This design was run with a modified .lib file in place of the original IHP SG13G2 PDK's. Gate delays, capacitances and power were changed (see the excerpt below), so these are not the results of the original IHP SG13G2. The PDK's .lef, .gds and wire RC files are unchanged.

File: src/rtl/bcd_pkg.sv
// Shared types and constants for the decimal (BCD) arithmetic datapath.
package bcd_pkg;

    typedef logic [3:0] bcd_digit_t;

    localparam bcd_digit_t BCD_MAX   = 4'd9;
    localparam bcd_digit_t BCD_RADIX = 4'd10;

    typedef enum logic [1:0] {
        IDLE = 2'd0,
        RUN  = 2'd1,
        DONE = 2'd2
    } state_t;

endpackage

File: src/rtl/bcd_digit_sub.sv
// Single BCD digit subtractor: d = a - b - bin with decimal borrow correction.
module bcd_digit_sub
    import bcd_pkg::*;
(
    input  bcd_digit_t a,
    input  bcd_digit_t b,
    input  logic       bin,
    output bcd_digit_t d,
    output logic       bout,
    output logic       nonbcd
);

    logic [4:0] t;

    // 5-bit two's complement difference; bit 4 is the sign for every 4-bit operand pair.
    assign t      = {1'b0, a} - {1'b0, b} - {4'b0000, bin};
    assign bout   = t[4];
    assign d      = bout ? (t[3:0] + BCD_RADIX) : t[3:0];
    assign nonbcd = (a > BCD_MAX) || (b > BCD_MAX);

endmodule

File: src/rtl/bcd_serial_sub.sv
// Digit-serial BCD subtractor: diff = a - b - borrowIn, one digit per clock, LSD first,
// with a start/busy/done handshake and a sticky non-BCD input flag.
module bcd_serial_sub
    import bcd_pkg::*;
#(
    parameter int NDIGITS = 4
) (
    input  logic                   clk,
    input  logic                   reset,
    input  logic                   start,
    input  logic [4*NDIGITS-1:0]   a,
    input  logic [4*NDIGITS-1:0]   b,
    input  logic                   borrowIn,
    output logic                   busy,
    output logic                   done,
    output logic [4*NDIGITS-1:0]   diff,
    output logic                   borrowOut,
    output logic                   invalid
);

    localparam int IDXW = (NDIGITS > 1) ? $clog2(NDIGITS) : 1;
    localparam logic [IDXW-1:0] LAST = IDXW'(NDIGITS - 1);

    state_t                   state;
    logic [IDXW-1:0]          idx;
    logic                     brw;
    bcd_digit_t [NDIGITS-1:0] a_q;
    bcd_digit_t [NDIGITS-1:0] b_q;
    bcd_digit_t [NDIGITS-1:0] diff_q;

    bcd_digit_t dig_d;
    logic       dig_bout;
    logic       dig_nonbcd;
    logic       accept;

    // start is only honoured outside RUN, so a held start cannot re-latch mid-operation.
    assign accept = start && (state != RUN);
    assign diff   = diff_q;

    bcd_digit_sub u_digit (
        .a      (a_q[idx]),
        .b      (b_q[idx]),
        .bin    (brw),
        .d      (dig_d),
        .bout   (dig_bout),
        .nonbcd (dig_nonbcd)
    );

    // NOTE: operand copies are pure datapath and are always loaded before use,
    // so they carry no reset; only control and visible outputs are reset.
    always_ff @(posedge clk) begin
        if (accept) begin
            a_q <= a;
            b_q <= b;
        end
    end

    // NOTE: all state uses non-blocking assignments so every register samples
    // pre-edge values, independent of statement order.
    always_ff @(posedge clk) begin
        if (reset) begin
            state     <= IDLE;
            idx       <= '0;
            brw       <= 1'b0;
            busy      <= 1'b0;
            done      <= 1'b0;
            diff_q    <= '0;
            borrowOut <= 1'b0;
            invalid   <= 1'b0;
        end else begin
            case (state)
                IDLE, DONE: begin
                    done <= 1'b0;
                    if (accept) begin
                        state     <= RUN;
                        busy      <= 1'b1;
                        idx       <= '0;
                        brw       <= borrowIn;
                        diff_q    <= '0;
                        borrowOut <= 1'b0;
                        invalid   <= 1'b0;
                    end else begin
                        state <= IDLE;
                        busy  <= 1'b0;
                    end
                end
                RUN: begin
                    diff_q[idx] <= dig_d;
                    brw         <= dig_bout;
                    invalid     <= invalid | dig_nonbcd;
                    if (idx == LAST) begin
                        state     <= DONE;
                        busy      <= 1'b0;
                        done      <= 1'b1;
                        borrowOut <= dig_bout;
                    end else begin
                        idx <= idx + 1'b1;
                    end
                end
                default: begin
                    state <= IDLE;
                    busy  <= 1'b0;
                    done  <= 1'b0;
                end
            endcase
        end
    end

endmodule

File: config.mk
export PLATFORM = ihp-sg13g2
export DESIGN_NAME = bcd_serial_sub
export DESIGN_NICKNAME = d
export VERILOG_FILES = /design/src/rtl/bcd_pkg.sv /design/src/rtl/bcd_digit_sub.sv /design/src/rtl/bcd_serial_sub.sv
export SDC_FILE = /design/constraint.sdc
export NUM_CORES = 1
export LEC_CHECK = 0
export CAP_MARGIN = 10
export CORE_MARGIN = 20
export CORE_UTILIZATION = 35
export CTS_BUF_LIST = sg13g2_buf_16
export CTS_CLUSTER_DIAMETER = 30
export CTS_CLUSTER_SIZE = 8
export DETAILED_ROUTE_END_ITERATION = 12
export DONT_BUFFER_PORTS = 1
export LIB_FILES = /design/modified/sg13g2_stdcell_typ_1p20V_25C.lib
export SYNTH_ARGS = -nofsm -noshare
export SYNTH_HDL_FRONTEND = slang
export SYNTH_SLANG_ARGS = --single-unit
File: constraint.sdc
create_clock -name clk -period 4.2 [get_ports clk]
set_clock_uncertainty 0.1 [all_clocks]
set_input_delay 0.21 -clock clk [delete_from_list [all_inputs] [get_ports clk]]
set_output_delay 0.21 -clock clk [all_outputs]
set_load 0.1 [all_outputs]
File: ihp-sg13g2_excerpts/config.mk
# Some lines of ihp-sg13g2/config.mk
# A value set with ?= is a default, which the design's own settings replace.
export DONT_USE_CELLS += \
sg13g2_lgcp_1 \
sg13g2_sighold \
sg13g2_slgcp_1 \
sg13g2_dfrbp_2
export CORE_MARGIN ?= 17.5
export PLACE_DENSITY ?= 0.65
export MIN_ROUTING_LAYER    ?= Metal2
export MAX_ROUTING_LAYER    ?= Metal5
File: ihp-sg13g2_excerpts/tech.lef
# Some lines of ihp-sg13g2/lef/sg13g2_tech.lef
LAYER Metal1
  TYPE ROUTING ;
  DIRECTION HORIZONTAL ;
  PITCH 0.42 ;
  WIDTH 0.16 ;
END Metal1
LAYER Metal2
  TYPE ROUTING ;
  DIRECTION VERTICAL ;
  PITCH 0.48 ;
  WIDTH 0.20 ;
END Metal2
LAYER Metal3
  TYPE ROUTING ;
  DIRECTION HORIZONTAL ;
  PITCH 0.42 ;
  WIDTH 0.20 ;
END Metal3
LAYER Metal4
  TYPE ROUTING ;
  DIRECTION VERTICAL ;
  PITCH 0.48 ;
  WIDTH 0.20 ;
END Metal4
LAYER Metal5
  TYPE ROUTING ;
  DIRECTION HORIZONTAL ;
  PITCH 0.42 ;
  WIDTH 0.20 ;
END Metal5
# Some lines of ihp-sg13g2/lef/sg13g2_stdcell.lef
SITE CoreSite
  CLASS CORE ;
  SIZE 0.48 BY 3.78 ;
END CoreSite
File: ihp-sg13g2_excerpts/setRC.tcl
# Some lines of ihp-sg13g2/setRC.tcl
# kohm/um and pF/um, for estimates until the routed wires are extracted.
set_layer_rc -layer Metal2 -resistance 2.53519E-03 -capacitance 1.69121E-04
set_layer_rc -layer Metal3 -resistance 1.54329E-03 -capacitance 1.82832E-04
set_layer_rc -layer Metal4 -resistance 6.31424E-04 -capacitance 1.66454E-04
set_layer_rc -layer Metal5 -resistance 6.84051E-04 -capacitance 8.57431E-05
set_wire_rc -signal -resistance 2.07259E-03 -capacitance 1.73072E-04
set_wire_rc -clock -resistance 2.48603E-03 -capacitance 1.44812E-04
File: ihp-sg13g2_excerpts/modified/cells.lib
/* modified .lib: these are not the original PDK's values */
/* An excerpt, not the whole library; the values are the modified ones that the flow read. Cells:
   for some kinds of gate, the type with the most total area after synthesis. Some cells of the
   worst setup path after layout are included. Delay tables are given for some arcs of that path,
   cut to the rows and columns near its slews and loads. Of an arc's conditions, only those that set
   its delay on the path are kept. Further tables are examples, with their first few index points
   only. Other cells, attributes and tables are omitted. */
/* /design/modified/sg13g2_stdcell_typ_1p20V_25C.lib (modified) */
library (sg13g2_stdcell_typ_1p20V_25C) {
  delay_model : table_lookup;
  capacitive_load_unit (1,pf);
  leakage_power_unit : "1pW";
  time_unit : "1ns";
  voltage_unit : "1V";
  nom_voltage : 1.2;
  power_lut_template (POWER_7x7ds1) {
    variable_1 : input_transition_time;
    variable_2 : total_output_net_capacitance;
  }
  lu_table_template (TIMING_DELAY_7x7ds1) {
    variable_1 : input_net_transition;
    variable_2 : total_output_net_capacitance;
  }
  power_lut_template (passive_POWER_7x1ds1) {
    variable_1 : input_transition_time;
  }
  cell (sg13g2_a21oi_1) {
    area : 9.072;
    cell_leakage_power : 44.646;
    pin (Y) {
      direction : "output";
      function : "!((A1*A2)+B1)";
    }
    pin (A1) {
      direction : "input";
      capacitance : 0.0029235;
      rise_capacitance : 0.00289634;
      fall_capacitance : 0.00295066;
    }
    pin (A2) {
      direction : "input";
      capacitance : 0.00295801;
      rise_capacitance : 0.00300295;
      fall_capacitance : 0.00291307;
    }
    pin (B1) {
      direction : "input";
      capacitance : 0.00279194;
      rise_capacitance : 0.00286034;
      fall_capacitance : 0.00272356;
    }
  }
  cell (sg13g2_a221oi_1) {
    area : 14.5152;
    pin (Y) {
      direction : "output";
      function : "!((A1*A2)+(B1*B2)+C1)";
      timing () {
        related_pin : "A1";
        timing_sense : negative_unate;
        timing_type : combinational;
        when : "(A2 * B1 * !B2 * !C1)";
        cell_rise (TIMING_DELAY_7x7ds1) {
          index_1 ("0.0186, 0.0966, 0.174");
          index_2 ("0.001, 0.0234, 0.039");
          values ( \
            "0.136691, 0.393408, 0.569499", \
            "0.172975, 0.432384, 0.608913", \
            "0.198158, 0.461764, 0.638668" \
          );
        }
      }
    }
    pin (A1) {
      direction : "input";
      capacitance : 0.00287755;
      rise_capacitance : 0.00285301;
      fall_capacitance : 0.00290209;
    }
    pin (A2) {
      direction : "input";
      capacitance : 0.0029124;
      rise_capacitance : 0.00295924;
      fall_capacitance : 0.00286556;
    }
    pin (B1) {
      direction : "input";
      capacitance : 0.00283679;
      rise_capacitance : 0.00282872;
      fall_capacitance : 0.00284486;
    }
    pin (B2) {
      direction : "input";
      capacitance : 0.00292997;
      rise_capacitance : 0.00299269;
      fall_capacitance : 0.00286726;
    }
    pin (C1) {
      direction : "input";
      capacitance : 0.00277022;
      rise_capacitance : 0.00284537;
      fall_capacitance : 0.00269508;
    }
  }
  cell (sg13g2_and2_1) {
    area : 9.072;
    cell_leakage_power : 64.6767;
    pin (X) {
      direction : "output";
      function : "(A*B)";
      timing () {
        related_pin : "A";
        timing_sense : positive_unate;
        timing_type : combinational;
        cell_rise (TIMING_DELAY_7x7ds1) {
          index_1 ("0.0186, 0.0966, 0.174");
          index_2 ("0.001, 0.0234, 0.039");
          values ( \
            "0.100109, 0.203974, 0.269965", \
            "0.148716, 0.25405, 0.319927", \
            "0.180613, 0.287194, 0.353412" \
          );
        }
      }
    }
    pin (A) {
      direction : "input";
      capacitance : 0.00294937;
      rise_capacitance : 0.00295147;
      fall_capacitance : 0.00294726;
    }
    pin (B) {
      direction : "input";
      capacitance : 0.0029419;
      rise_capacitance : 0.00300382;
      fall_capacitance : 0.00287998;
    }
  }
  cell (sg13g2_buf_1) {
    area : 7.2576;
    cell_leakage_power : 57.3648;
    pin (X) {
      direction : "output";
      function : "A";
      timing () {
        related_pin : "A";
        timing_sense : positive_unate;
        timing_type : combinational;
        cell_rise (TIMING_DELAY_7x7ds1) {
          index_1 ("0.174, 0.3294, 0.6408, 1.263");
          index_2 ("0.039, 0.0648, 0.108");
          values ( \
            "0.240064, 0.320632, 0.455226", \
            "0.275728, 0.355933, 0.490368", \
            "0.327171, 0.407273, 0.54121", \
            "0.401187, 0.48065, 0.614768" \
          );
        }
      }
    }
    pin (A) {
      direction : "input";
      capacitance : 0.00215022;
      rise_capacitance : 0.00217809;
      fall_capacitance : 0.00212235;
    }
  }
  cell (sg13g2_dfrbpq_1) {
    area : 48.9888;
    cell_leakage_power : 255.258;
    pin (Q) {
      direction : "output";
      function : "IQ";
      timing () {
        related_pin : "CLK";
        timing_sense : non_unate;
        timing_type : rising_edge;
        cell_rise (TIMING_DELAY_7x7ds1) {
          index_1 ("0.0186, 0.0966");
          index_2 ("0.039, 0.0648");
          values ( \
            "0.246331, 0.31317", \
            "0.281915, 0.348421" \
          );
        }
      }
    }
    pin (CLK) {
      direction : "input";
      capacitance : 0.00282507;
      rise_capacitance : 0.00302874;
      fall_capacitance : 0.00258746;
      internal_power () {
        rise_power (passive_POWER_7x1ds1) {
          index_1 ("0.0186, 0.0966");
          values ( \
            "0.00950025, 0.00916803" \
          );
        }
      }
    }
    pin (D) {
      direction : "input";
      capacitance : 0.00144801;
      rise_capacitance : 0.00143772;
      fall_capacitance : 0.00145831;
    }
    pin (RESET_B) {
      direction : "input";
      capacitance : 0.00518839;
      rise_capacitance : 0.00519852;
      fall_capacitance : 0.00517995;
    }
    ff (IQ,IQN) {
      clear : "RESET_B'";
      clocked_on : "CLK";
      next_state : "D";
    }
  }
  cell (sg13g2_inv_1) {
    area : 5.4432;
    cell_leakage_power : 25.8313;
    pin (Y) {
      direction : "output";
      function : "!(A)";
      timing () {
        related_pin : "A";
        timing_sense : negative_unate;
        timing_type : combinational;
        cell_rise (TIMING_DELAY_7x7ds1) {
          index_1 ("0.0186, 0.0966");
          index_2 ("0.001, 0.0234, 0.039");
          values ( \
            "0.0246776, 0.101876, 0.153764", \
            "0.0478001, 0.152855, 0.20681" \
          );
        }
      }
    }
    pin (A) {
      direction : "input";
      capacitance : 0.00329757;
      rise_capacitance : 0.00335708;
      fall_capacitance : 0.00323807;
    }
  }
  cell (sg13g2_mux2_1) {
    area : 18.144;
    cell_leakage_power : 174.901;
    pin (X) {
      direction : "output";
      function : "(!S*A0)+(S*A1)";
      internal_power () {
        related_pin : "S";
        rise_power (POWER_7x7ds1) {
          index_1 ("0.0186, 0.0966, 0.174");
          index_2 ("0.001, 0.0234, 0.039");
          values ( \
            "0.00626297, 0.00652559, 0.00654456", \
            "0.00619995, 0.00644924, 0.00648954", \
            "0.00617842, 0.00637886, 0.00642137" \
          );
        }
      }
    }
    pin (A0) {
      direction : "input";
      capacitance : 0.00386496;
      rise_capacitance : 0.00392398;
      fall_capacitance : 0.00380593;
    }
    pin (A1) {
      direction : "input";
      capacitance : 0.00400961;
      rise_capacitance : 0.00406839;
      fall_capacitance : 0.00395082;
    }
    pin (S) {
      direction : "input";
      capacitance : 0.00701993;
      rise_capacitance : 0.00708426;
      fall_capacitance : 0.0069556;
    }
  }
  cell (sg13g2_mux4_1) {
    area : 38.1024;
    pin (X) {
      direction : "output";
      function : "(A0*(!S0*!S1))+(A1*(S0*!S1))+(A2*(!S0*S1))+(A3*(S0*S1))";
      timing () {
        related_pin : "S0";
        timing_sense : negative_unate;
        timing_type : combinational;
        when : "(A2 * !A3 * S1)";
        cell_fall (TIMING_DELAY_7x7ds1) {
          index_1 ("0.3294, 0.6408");
          index_2 ("0.0234, 0.039");
          values ( \
            "0.464168, 0.51304", \
            "0.532788, 0.581498" \
          );
        }
      }
    }
    pin (A0) {
      direction : "input";
      capacitance : 0.00386754;
      rise_capacitance : 0.00392797;
      fall_capacitance : 0.0038071;
    }
    pin (A1) {
      direction : "input";
      capacitance : 0.00383604;
      rise_capacitance : 0.00389276;
      fall_capacitance : 0.00377933;
    }
    pin (A2) {
      direction : "input";
      capacitance : 0.00386566;
      rise_capacitance : 0.00392369;
      fall_capacitance : 0.00380763;
    }
    pin (A3) {
      direction : "input";
      capacitance : 0.00395151;
      rise_capacitance : 0.00400791;
      fall_capacitance : 0.00389509;
    }
    pin (S0) {
      direction : "input";
      capacitance : 0.0114658;
      rise_capacitance : 0.0136646;
      fall_capacitance : 0.00926699;
    }
    pin (S1) {
      direction : "input";
      capacitance : 0.00697509;
      rise_capacitance : 0.00705189;
      fall_capacitance : 0.00689829;
    }
  }
  cell (sg13g2_nand2_1) {
    area : 7.2576;
    pin (Y) {
      direction : "output";
      function : "!(A*B)";
      timing () {
        related_pin : "B";
        timing_sense : negative_unate;
        timing_type : combinational;
        cell_rise (TIMING_DELAY_7x7ds1) {
          index_1 ("0.0966, 0.174");
          index_2 ("0.001, 0.0234");
          values ( \
            "0.0726089, 0.185527", \
            "0.0916537, 0.233659" \
          );
        }
      }
    }
    pin (A) {
      direction : "input";
      capacitance : 0.00277049;
      rise_capacitance : 0.00281053;
      fall_capacitance : 0.00273045;
    }
    pin (B) {
      direction : "input";
      capacitance : 0.002859;
      rise_capacitance : 0.00297219;
      fall_capacitance : 0.00274579;
    }
  }
  cell (sg13g2_nand3_1) {
    area : 9.072;
    cell_leakage_power : 43.5924;
    pin (Y) {
      direction : "output";
      function : "!(A*B*C)";
    }
    pin (A) {
      direction : "input";
      capacitance : 0.00276458;
      rise_capacitance : 0.00279911;
      fall_capacitance : 0.00273005;
    }
    pin (B) {
      direction : "input";
      capacitance : 0.00288911;
      rise_capacitance : 0.00299031;
      fall_capacitance : 0.00278791;
    }
    pin (C) {
      direction : "input";
      capacitance : 0.00286;
      rise_capacitance : 0.00297624;
      fall_capacitance : 0.00274377;
    }
  }
  cell (sg13g2_nor2_1) {
    area : 7.2576;
    cell_leakage_power : 40.6325;
    pin (Y) {
      direction : "output";
      function : "!(A+B)";
      timing () {
        related_pin : "A";
        timing_sense : negative_unate;
        timing_type : combinational;
        cell_rise (TIMING_DELAY_7x7ds1) {
          index_1 ("0.0186, 0.0966");
          index_2 ("0.001, 0.0234");
          values ( \
            "0.0494985, 0.204042", \
            "0.0774205, 0.240767" \
          );
        }
      }
    }
    pin (A) {
      direction : "input";
      capacitance : 0.00389207;
      rise_capacitance : 0.00385559;
      fall_capacitance : 0.00392855;
    }
    pin (B) {
      direction : "input";
      capacitance : 0.0037364;
      rise_capacitance : 0.00383075;
      fall_capacitance : 0.00364204;
    }
  }
  cell (sg13g2_o21ai_1) {
    area : 9.072;
    cell_leakage_power : 93.7136;
    pin (Y) {
      direction : "output";
      function : "!((A1+A2)*B1)";
      timing () {
        related_pin : "A2";
        timing_sense : negative_unate;
        timing_type : combinational;
        cell_fall (TIMING_DELAY_7x7ds1) {
          index_1 ("0.0186, 0.0966, 0.174, 0.3294, 0.6408");
          index_2 ("0.001, 0.0234, 0.039");
          values ( \
            "0.0475801, 0.161744, 0.239411", \
            "0.0757044, 0.204177, 0.282846", \
            "0.0910783, 0.239159, 0.321557", \
            "0.109265, 0.295493, 0.387812", \
            "0.128145, 0.380462, 0.493794" \
          );
        }
      }
      internal_power () {
        related_pin : "B1";
        rise_power (POWER_7x7ds1) {
          index_1 ("0.0186, 0.0966, 0.174");
          index_2 ("0.001, 0.0234, 0.039");
          values ( \
            "0.00169162, 0.0022046, 0.00219698", \
            "0.00153842, 0.00196884, 0.00200777", \
            "0.00168653, 0.00182435, 0.00196055" \
          );
        }
      }
    }
    pin (A1) {
      direction : "input";
      capacitance : 0.00472017;
      rise_capacitance : 0.00484985;
      fall_capacitance : 0.00459049;
    }
    pin (A2) {
      direction : "input";
      capacitance : 0.00467684;
      rise_capacitance : 0.00493856;
      fall_capacitance : 0.00441512;
    }
    pin (B1) {
      direction : "input";
      capacitance : 0.00449348;
      rise_capacitance : 0.00461947;
      fall_capacitance : 0.0043675;
    }
  }
  cell (sg13g2_or4_1) {
    area : 14.5152;
    cell_leakage_power : 62.0545;
    pin (X) {
      direction : "output";
      function : "(A+B+C+D)";
      timing () {
        related_pin : "A";
        timing_sense : positive_unate;
        timing_type : combinational;
        cell_rise (TIMING_DELAY_7x7ds1) {
          index_1 ("0.0186, 0.0966");
          index_2 ("0.001, 0.0234");
          values ( \
            "0.075656, 0.153654", \
            "0.123906, 0.201732" \
          );
        }
      }
    }
    pin (A) {
      direction : "input";
      capacitance : 0.00274312;
      rise_capacitance : 0.00275708;
      fall_capacitance : 0.00272916;
    }
    pin (B) {
      direction : "input";
      capacitance : 0.00264698;
      rise_capacitance : 0.00268419;
      fall_capacitance : 0.00260978;
    }
    pin (C) {
      direction : "input";
      capacitance : 0.00261225;
      rise_capacitance : 0.00266629;
      fall_capacitance : 0.00255823;
    }
    pin (D) {
      direction : "input";
      capacitance : 0.00252523;
      rise_capacitance : 0.00263576;
      fall_capacitance : 0.00241469;
    }
  }
  cell (sg13g2_tiehi) {
    area : 7.2576;
    cell_leakage_power : 23.8071;
    pin (L_HI) {
      direction : "output";
      function : "1";
    }
  }
  cell (sg13g2_xnor2_1) {
    area : 14.5152;
    cell_leakage_power : 97.3835;
    pin (Y) {
      direction : "output";
      function : "!(A^B)";
    }
    pin (A) {
      direction : "input";
      capacitance : 0.00758942;
      rise_capacitance : 0.00763422;
      fall_capacitance : 0.00754461;
    }
    pin (B) {
      direction : "input";
      capacitance : 0.00686922;
      rise_capacitance : 0.00689797;
      fall_capacitance : 0.00684046;
    }
  }
  cell (sg13g2_xor2_1) {
    area : 14.5152;
    pin (X) {
      direction : "output";
      function : "(A^B)";
      timing () {
        related_pin : "A";
        timing_sense : non_unate;
        timing_type : combinational;
        cell_rise (TIMING_DELAY_7x7ds1) {
          index_1 ("0.174, 0.3294");
          index_2 ("0.0234, 0.039");
          values ( \
            "0.347249, 0.473408", \
            "0.414916, 0.548834" \
          );
        }
      }
    }
    pin (A) {
      direction : "input";
      capacitance : 0.00775611;
      rise_capacitance : 0.00784843;
      fall_capacitance : 0.00766379;
    }
    pin (B) {
      direction : "input";
      capacitance : 0.00693307;
      rise_capacitance : 0.00704264;
      fall_capacitance : 0.00682351;
    }
  }
}
# results with the modified .lib
### Yosys cells after proc, flatten, opt, wreduce, memory -nomap -nowiden

Cells that the tools add are included.

* register bits: 57
* input port bits: 36

* add/sub/neg operators: 4
* order comparisons: 4
* eq/ne operators: 7
* muxes and demuxes: 25
* bitwise operators: 2
* reduce and logical (&&, ||, !) cells: 10

Operators by type and width (count)
* one-hot mux 16 bit (2 select lines): 1
* binary-select mux 4 bit (select 2 bit): 2
* bitwise mux 16 bit: 1
* two-way mux 16 bit: 1
* two-way mux 4 bit: 4
* demux 4 bit (select 2 bit): 1
* greater-than comparator 4 bit (second input constant): 2
* one-hot mux 1 bit (2 select lines): 4
* one-hot mux 2 bit (2 select lines): 2
* two-way mux 1 bit: 6
* two-way mux 2 bit: 3
* != test 2 bit (second input constant): 3
* AND reduction 3 bit: 2
* subtractor 4 x 4 -> 5 bit: 1
* subtractor 5 x 1 -> 5 bit: 1
* adder 4 bit (second input constant): 1
* == test 2 bit (second input constant): 2
* OR reduction 2 bit: 2
* < comparator 2 x 3 -> 1 bit (second input constant): 1
* adder 2 x 1 -> 2 bit (second input constant): 1
* == test 2 x 1 -> 1 bit (second input constant): 1
* >= comparator 2 x 1 -> 1 bit (second input constant): 1
* logical AND 1 bit: 2
* logical NOT 2 bit: 1
* other kinds (6): 6

### Depth between registers and ports, before layout

* depth after elaboration: 8
* mapped depth: 11
* gate-level depth less buffers: 8

### Hierarchy

A second synthesis with hierarchy kept.

* cell total of the unflattened synthesis: 234
* area, all modules: 5310.7 um^2

Modules (own cells, without submodules)
* bcd_serial_sub: times used 1, cells each 176, area each 4719.2 um^2, seq. area each 2743.4 um^2
* bcd_digit_sub: times used 1, cells each 58, area each 591.5 um^2, seq. area each 0.0 um^2

### Least setup slack after synthesis

OpenSTA, ideal clock, no wires.

* kind: register -> register
* start: register idx[0]
* end: register diff_q, in the netlist diff[11]
* arrival time: 2172 ps
* required time: 3981 ps
* path slack: 1809 ps
* cell stages (with the launch flop): 10
* buffers on the path: 1
* path through: dfrbpq_1 buf_8 mux4_1 nand2b_2 a21oi_2 xnor2_1 mux2_1 nor4_1 mux2_2 o21ai_1

* cells in the longest elaborated chain, start to end: 8
* elaborated cells on any way between the ends: 15
* classes of those cells: 3 x add/sub; 2 x order compare; 9 x mux; 1 x reduce/logical

Ends and longest elaborated chain
* start: declaration: line bcd_serial_sub.sv:25 `logic [IDXW-1:0] idx;`
* start signal: assignment: line bcd_serial_sub.sv:97 `idx <= idx + 1'b1;`
* binary-select mux 4 bit (select 2 bit) (on tied branches): line bcd_serial_sub.sv:41, bcd_serial_sub.sv:42
* two-way mux 4 bit (on tied branches): line bcd_serial_sub.sv:41, bcd_serial_sub.sv:42
* subtractor 4 x 4 -> 5 bit: line bcd_digit_sub.sv:16 `assign t = {1'b0, a} - {1'b0, b} - {4'b0000, bin};`
* subtractor 5 x 1 -> 5 bit: line bcd_digit_sub.sv:16
* adder 4 bit: line bcd_digit_sub.sv:18 `assign d = bout ? (t[3:0] + BCD_RADIX) : t[3:0];`
* two-way mux 4 bit: line bcd_digit_sub.sv:18
* bitwise mux 16 bit *: line bcd_serial_sub.sv:88 `diff_q[idx] <= dig_d;`
* one-hot mux 16 bit (2 select lines) *: line bcd_serial_sub.sv:71 `case (state)`
* end signal: indexed assignment: line bcd_serial_sub.sv:88
* end: declaration: line bcd_serial_sub.sv:29 `bcd_digit_t [NDIGITS-1:0] diff_q;`

Mark *: on every way between the ends. The rest lies on a longest branch, timed or not. The select of a mux whose other input is x is not followed.
A chain may end at the register's enable or synchronous reset.

### Final worst setup path

* start: register idx[1]
* end: register diff_q, in the netlist diff[9]

Same word-level chain as after synthesis.

### Use of the excerpt's cells after synthesis

Instances and area
* dfrbpq_1: count 56, area of all instances 2743.4 um^2
* mux2_1: count 34, area of all instances 616.9 um^2
* mux4_1: count 9, area of all instances 342.9 um^2
* o21ai_1: count 17, area of all instances 154.2 um^2
* nand3_1: count 16, area of all instances 145.2 um^2
* nand2_1: count 16, area of all instances 116.1 um^2
* nor2_1: count 15, area of all instances 108.9 um^2
* buf_1: count 14, area of all instances 101.6 um^2
* a21oi_1: count 11, area of all instances 99.8 um^2
* a221oi_1: count 6, area of all instances 87.1 um^2
* inv_1: count 8, area of all instances 43.5 um^2
* or4_1: count 2, area of all instances 29.0 um^2
* xnor2_1: count 2, area of all instances 29.0 um^2
* xor2_1: count 2, area of all instances 29.0 um^2
* and2_1: count 2, area of all instances 18.1 um^2
* tiehi: count 1, area of all instances 7.3 um^2
* other types (17): count 50, area of all instances 578.8 um^2
* all cells: count 261, area of all instances 5250.9 um^2

### Worst setup path after layout, arc by arc

Extracted parasitics: loads include the wires, and delays are computed at the effective capacitance, not at the whole load.

* kind: register -> register
* launch clock arrival: 0.1804 ns

Arc by arc
* dfrbpq_1: pins CLK -> Q, edge in and out rise -> rise, input wire delay 0.0000 ns, slew at the input 0.0263 ns, load 0.0601 pF, cell delay 0.3040 ns, arrival at the output 0.4844 ns
* buf_1: pins A -> X, edge in and out rise -> rise, input wire delay 0.0007 ns, slew at the input 0.2301 ns, load 0.0745 pF, cell delay 0.3627 ns, arrival at the output 0.8478 ns
* mux4_1: pins S0 -> X, edge in and out rise -> fall, input wire delay 0.0010 ns, slew at the input 0.3437 ns, load 0.0294 pF, cell delay 0.4858 ns, arrival at the output 1.3346 ns
* a221oi_1: pins A1 -> Y, edge in and out fall -> rise, input wire delay 0.0005 ns, slew at the input 0.1471 ns, load 0.0180 pF, cell delay 0.3878 ns, arrival at the output 1.7229 ns
* buf_1: pins A -> X, edge in and out rise -> rise, input wire delay 0.0002 ns, slew at the input 0.3595 ns, load 0.0408 pF, cell delay 0.2862 ns, arrival at the output 2.0092 ns
* o21ai_1: pins A2 -> Y, edge in and out rise -> fall, input wire delay 0.0004 ns, slew at the input 0.1932 ns, load 0.0160 pF, cell delay 0.1957 ns, arrival at the output 2.2053 ns
* nand2_1: pins B -> Y, edge in and out fall -> rise, input wire delay 0.0002 ns, slew at the input 0.1610 ns, load 0.0067 pF, cell delay 0.1234 ns, arrival at the output 2.3288 ns
* o21ai_1: pins A2 -> Y, edge in and out rise -> fall, input wire delay 0.0001 ns, slew at the input 0.0898 ns, load 0.0197 pF, cell delay 0.1795 ns, arrival at the output 2.5084 ns
* xor2_1: pins A -> X, edge in and out fall -> rise, input wire delay 0.0002 ns, slew at the input 0.1838 ns, load 0.0283 pF, cell delay 0.3907 ns, arrival at the output 2.8993 ns
* o21ai_1: pins A2 -> Y, edge in and out rise -> fall, input wire delay 0.0005 ns, slew at the input 0.3715 ns, load 0.0030 pF, cell delay 0.1291 ns, arrival at the output 3.0289 ns

* arrival time: 3.0289 ns
* required time: 4.1528 ns
* path slack: 1.1239 ns

# results with the modified .lib
==> impl_metrics.ini <==
[run_status]
status = complete, no violations

[power_and_ir_drop]
leakage_nw = 234.9
pwr_density_cell_nw_per_um2 = 227.1
internal-power_w = 0.001020
ir_drop_mv = 4.209
clkPwrFrac_pct = 28.5
seqPwrFrac_pct = 53.5
power.total_w = 0.001371
swShare_pct = 25.56
p_switching_w = 0.0003503
combPwrFrac_pct = 17.9

[clock_network]
clk_pin_slew_ns = 0.03
cts_buffer_depth = 2
clkSinkCount = 56
clk-insertion-delay-late_ns = 0.18
cts_tree = built
cts_setup_buffers = 0
cts-root-buf = buf_16
cts_buffers = 9
cts_max_level = 3
post_cts_resize_count = 0

[timing]
slew_headroom_pct = 79.16
setup_viol = 0
hold_viol = 0
setup_tns_ns = 0
fin_crit_ns = 3.076
min_period_over_period_pct = 73.24
drv_fanout = 0
fmax_mhz = 325.1
slew_viol_final = 0
grt_setup_unrepaired = false
worst_pin_slew_ns = 0.5225

[setup_path]
cp-end-kind = register
path_common_cell = o21ai_1
criticalPathCategory = register to register
cp_slowest_cell = mux4_1
critPathLaunchType = register
worstPathRequired_ns = 4.15
crit_arrival_ns = 3.03
cp_cell_sequence = buf_1 -> mux4_1 -> a221oi_1 -> buf_1 -> o21ai_1 -> nand2_1 -> o21ai_1 -> xor2_1 -> o21ai_1
cp_max_fo = 8
slowest_delay_ns = 0.49

[floorplanning]
die_w_um = 162.5
fp-row-count = 31
die_height_um = 162.5
start_util_pct = 36.75
core_sq_um = 14290
nWellTaps = 0
die-area_sq_um = 26400
ios = 56

[global_route]
antenna_found_initial = 0
grt_usage_pct = 5.053
grt_first_pass_wirelength_um = 14750
grt_max_degree = 12
grt_pass1_vias = 2108
gr-total-overflow = 0

[run]
drv_cap = 0

[logic_synthesis]
ys.flop_type = dfrbpq_1
netlist_area_sq_um = 5251
syn_area_per_cell_sq_um = 20.12
yosysTopAreaCellShare_pct = 52.25
yosysWarnings = 1
ys_types = 33
synth_seq_cells = 56
yosys.area.top_type = dfrbpq_1
synth_seq_area_share_pct = 52.25
netlist_top_cells_area = dfrbpq_1, mux2_1, mux4_1, o21ai_1, nand3_1
synth_cells = 261

[drt]
drc = 0
ant_nets = 0
post_drt_wl_per_cell_um = 29.03
wl_um = 9434
drt_iter0_drc = 111
vias = 1971
firstDrtPassIters = 4
avgViaCountPerCell = 6.065

[place]
place_hpwl_um = 7598
io_buffer_count = 0
place.gp.congestion = 0.5240

[layout]
fin_nets = 363
drive_above_1_share_pct = 4.615
area_growth_pct = 14.96
n_antenna_cell = 0

[min_path]
hold_class = input port to register
[sequential cells by signal, indices dropped and copies added (netlist names)]
name and count:
state 1, invalid 1, brw 1, borrowOut 1, b_q 16, idx 2, done 1, busy 1
a_q 16, diff 16
[cell type report]
class | count | area, sq um
Multi-Input combinational cell | 178 | 2275
Tie cell | 56 | 406.4
Inverter | 8 | 43.55
Fill cell | 846 | 8250
Timing Repair Buffer | 18 | 159.7
Sequential cell | 56 | 2743
Clock buffer | 9 | 408.2
[worst max-delay path: cells and delay by family (launching register included)]
kind / cells / cell delay, ns
flip-flops: 1 / 0.30
AND/OR/NAND/NOR: 1 / 0.12
XOR/XNOR: 1 / 0.39
multiplexers: 1 / 0.49
buffers and inverters: 2 / 0.65
AO/OA/AOI/OAI: 4 / 0.90
[Yosys cell counts (3+ instances only)]
master and instances:
dfrbpq_1 56, mux2_1 34, o21ai_1 17, nand2_1 16
nand3_1 16, nor2_1 15, buf_1 14, nand2b_1 14
a21oi_1 11, mux4_1 9, inv_1 8, a221oi_1 6
nand4_1 6, nor2b_1 6, nor4_1 4, buf_8 3
or2_1 3
[power by group through the flow]
stage / sequential (W) / clock (W) / combinational [W]
3_3_place_gp: 0.000740 / 0 / 0.000232
6_report: 0.000734 / 0.000391 / 0.000246
5_1_grt: 0.000740 / 0.000415 / 0.000270
3_5_place_dp: 0.000741 / 0 / 0.000239
2_1_floorplan: 0.000728 / 0 / 0.000203
4_1_cts: 0.000736 / 0.000397 / 0.000243
[worst paths after layout]
path	startpoint	end	slack, ns	cells after the start
worst min-delay path	b[8]	b_q[8]	0.07	1
worst max-delay path	idx[1]	diff[9]	1.12	9
worst min register to register	a_q[3]	a_q[3]	0.23	1
worst max register to register	idx[1]	diff[9]	1.12	9
[placed cells by master (no fill, tap or decap), types with 2 or more instances in the layout]
master,instances
dfrbpq_1,56
tiehi,56
mux2_1,34
o21ai_1,17
nand2_1,16
nand3_1,16
nor2_1,15
nand2b_1,14
buf_1,14
a21oi_1,11
mux4_1,9
buf_16,9
inv_1,8
nor2b_1,6
a221oi_1,6
nand4_1,6
nor4_1,4
or2_1,3
dlygate4sd3_1,3
nor3_1,2
xnor2_1,2
or4_1,2
or3_1,2
nand3b_1,2
and2_1,2
xor2_1,2
[metal layers]
layer   GRT usage (%)  wire length, um  vias to the layer above
Metal3          7.652             4077                       20
Metal2          13.23             5261                      888
Metal4              0               95                        0
Metal5              0                0                        -
Metal1              -                -                     1063
[stage by stage]
| stage | instance area, sq um | hold WS (ns) | utilization [%] | setup WS [ns] | cells |
|---|---|---|---|---|---|
| CTS | 6029 | 0.05511 | 42.20 | 1.143 | 324 |
| global placement | 5572 | 0.1800 | 39.00 | 1.334 | 312 |
| global route | 6037 | 0.05132 | 42.25 | 0.9172 | 325 |
| floorplan | 5650 | 0.2172 | - | 1.809 | 316 |
| detailed placement | 5572 | 0.1836 | 39.00 | 1.186 | 312 |
| finish | 6037 | 0.07439 | 42.25 | 1.124 | 325 |
[timing repair]
item | CTS | global route
endpoints found under the setup margin | 0 | 0
hold buffers | 3 | 0
hold endpoints to repair | 11 | 0
[kinds of logic after synthesis]
kind of cell | after synthesis | share of synthesized area (%)
simple gates | 94 | 16.55
flops | 56 | 52.25
mux | 44 | 18.66
compound gates | 36 | 7.015
buf+inv | 26 | 4.285
xor+xnor | 4 | 1.106
other cells | 1 | 0.1382
No activity file was read; power rests on OpenSTA's default activity.
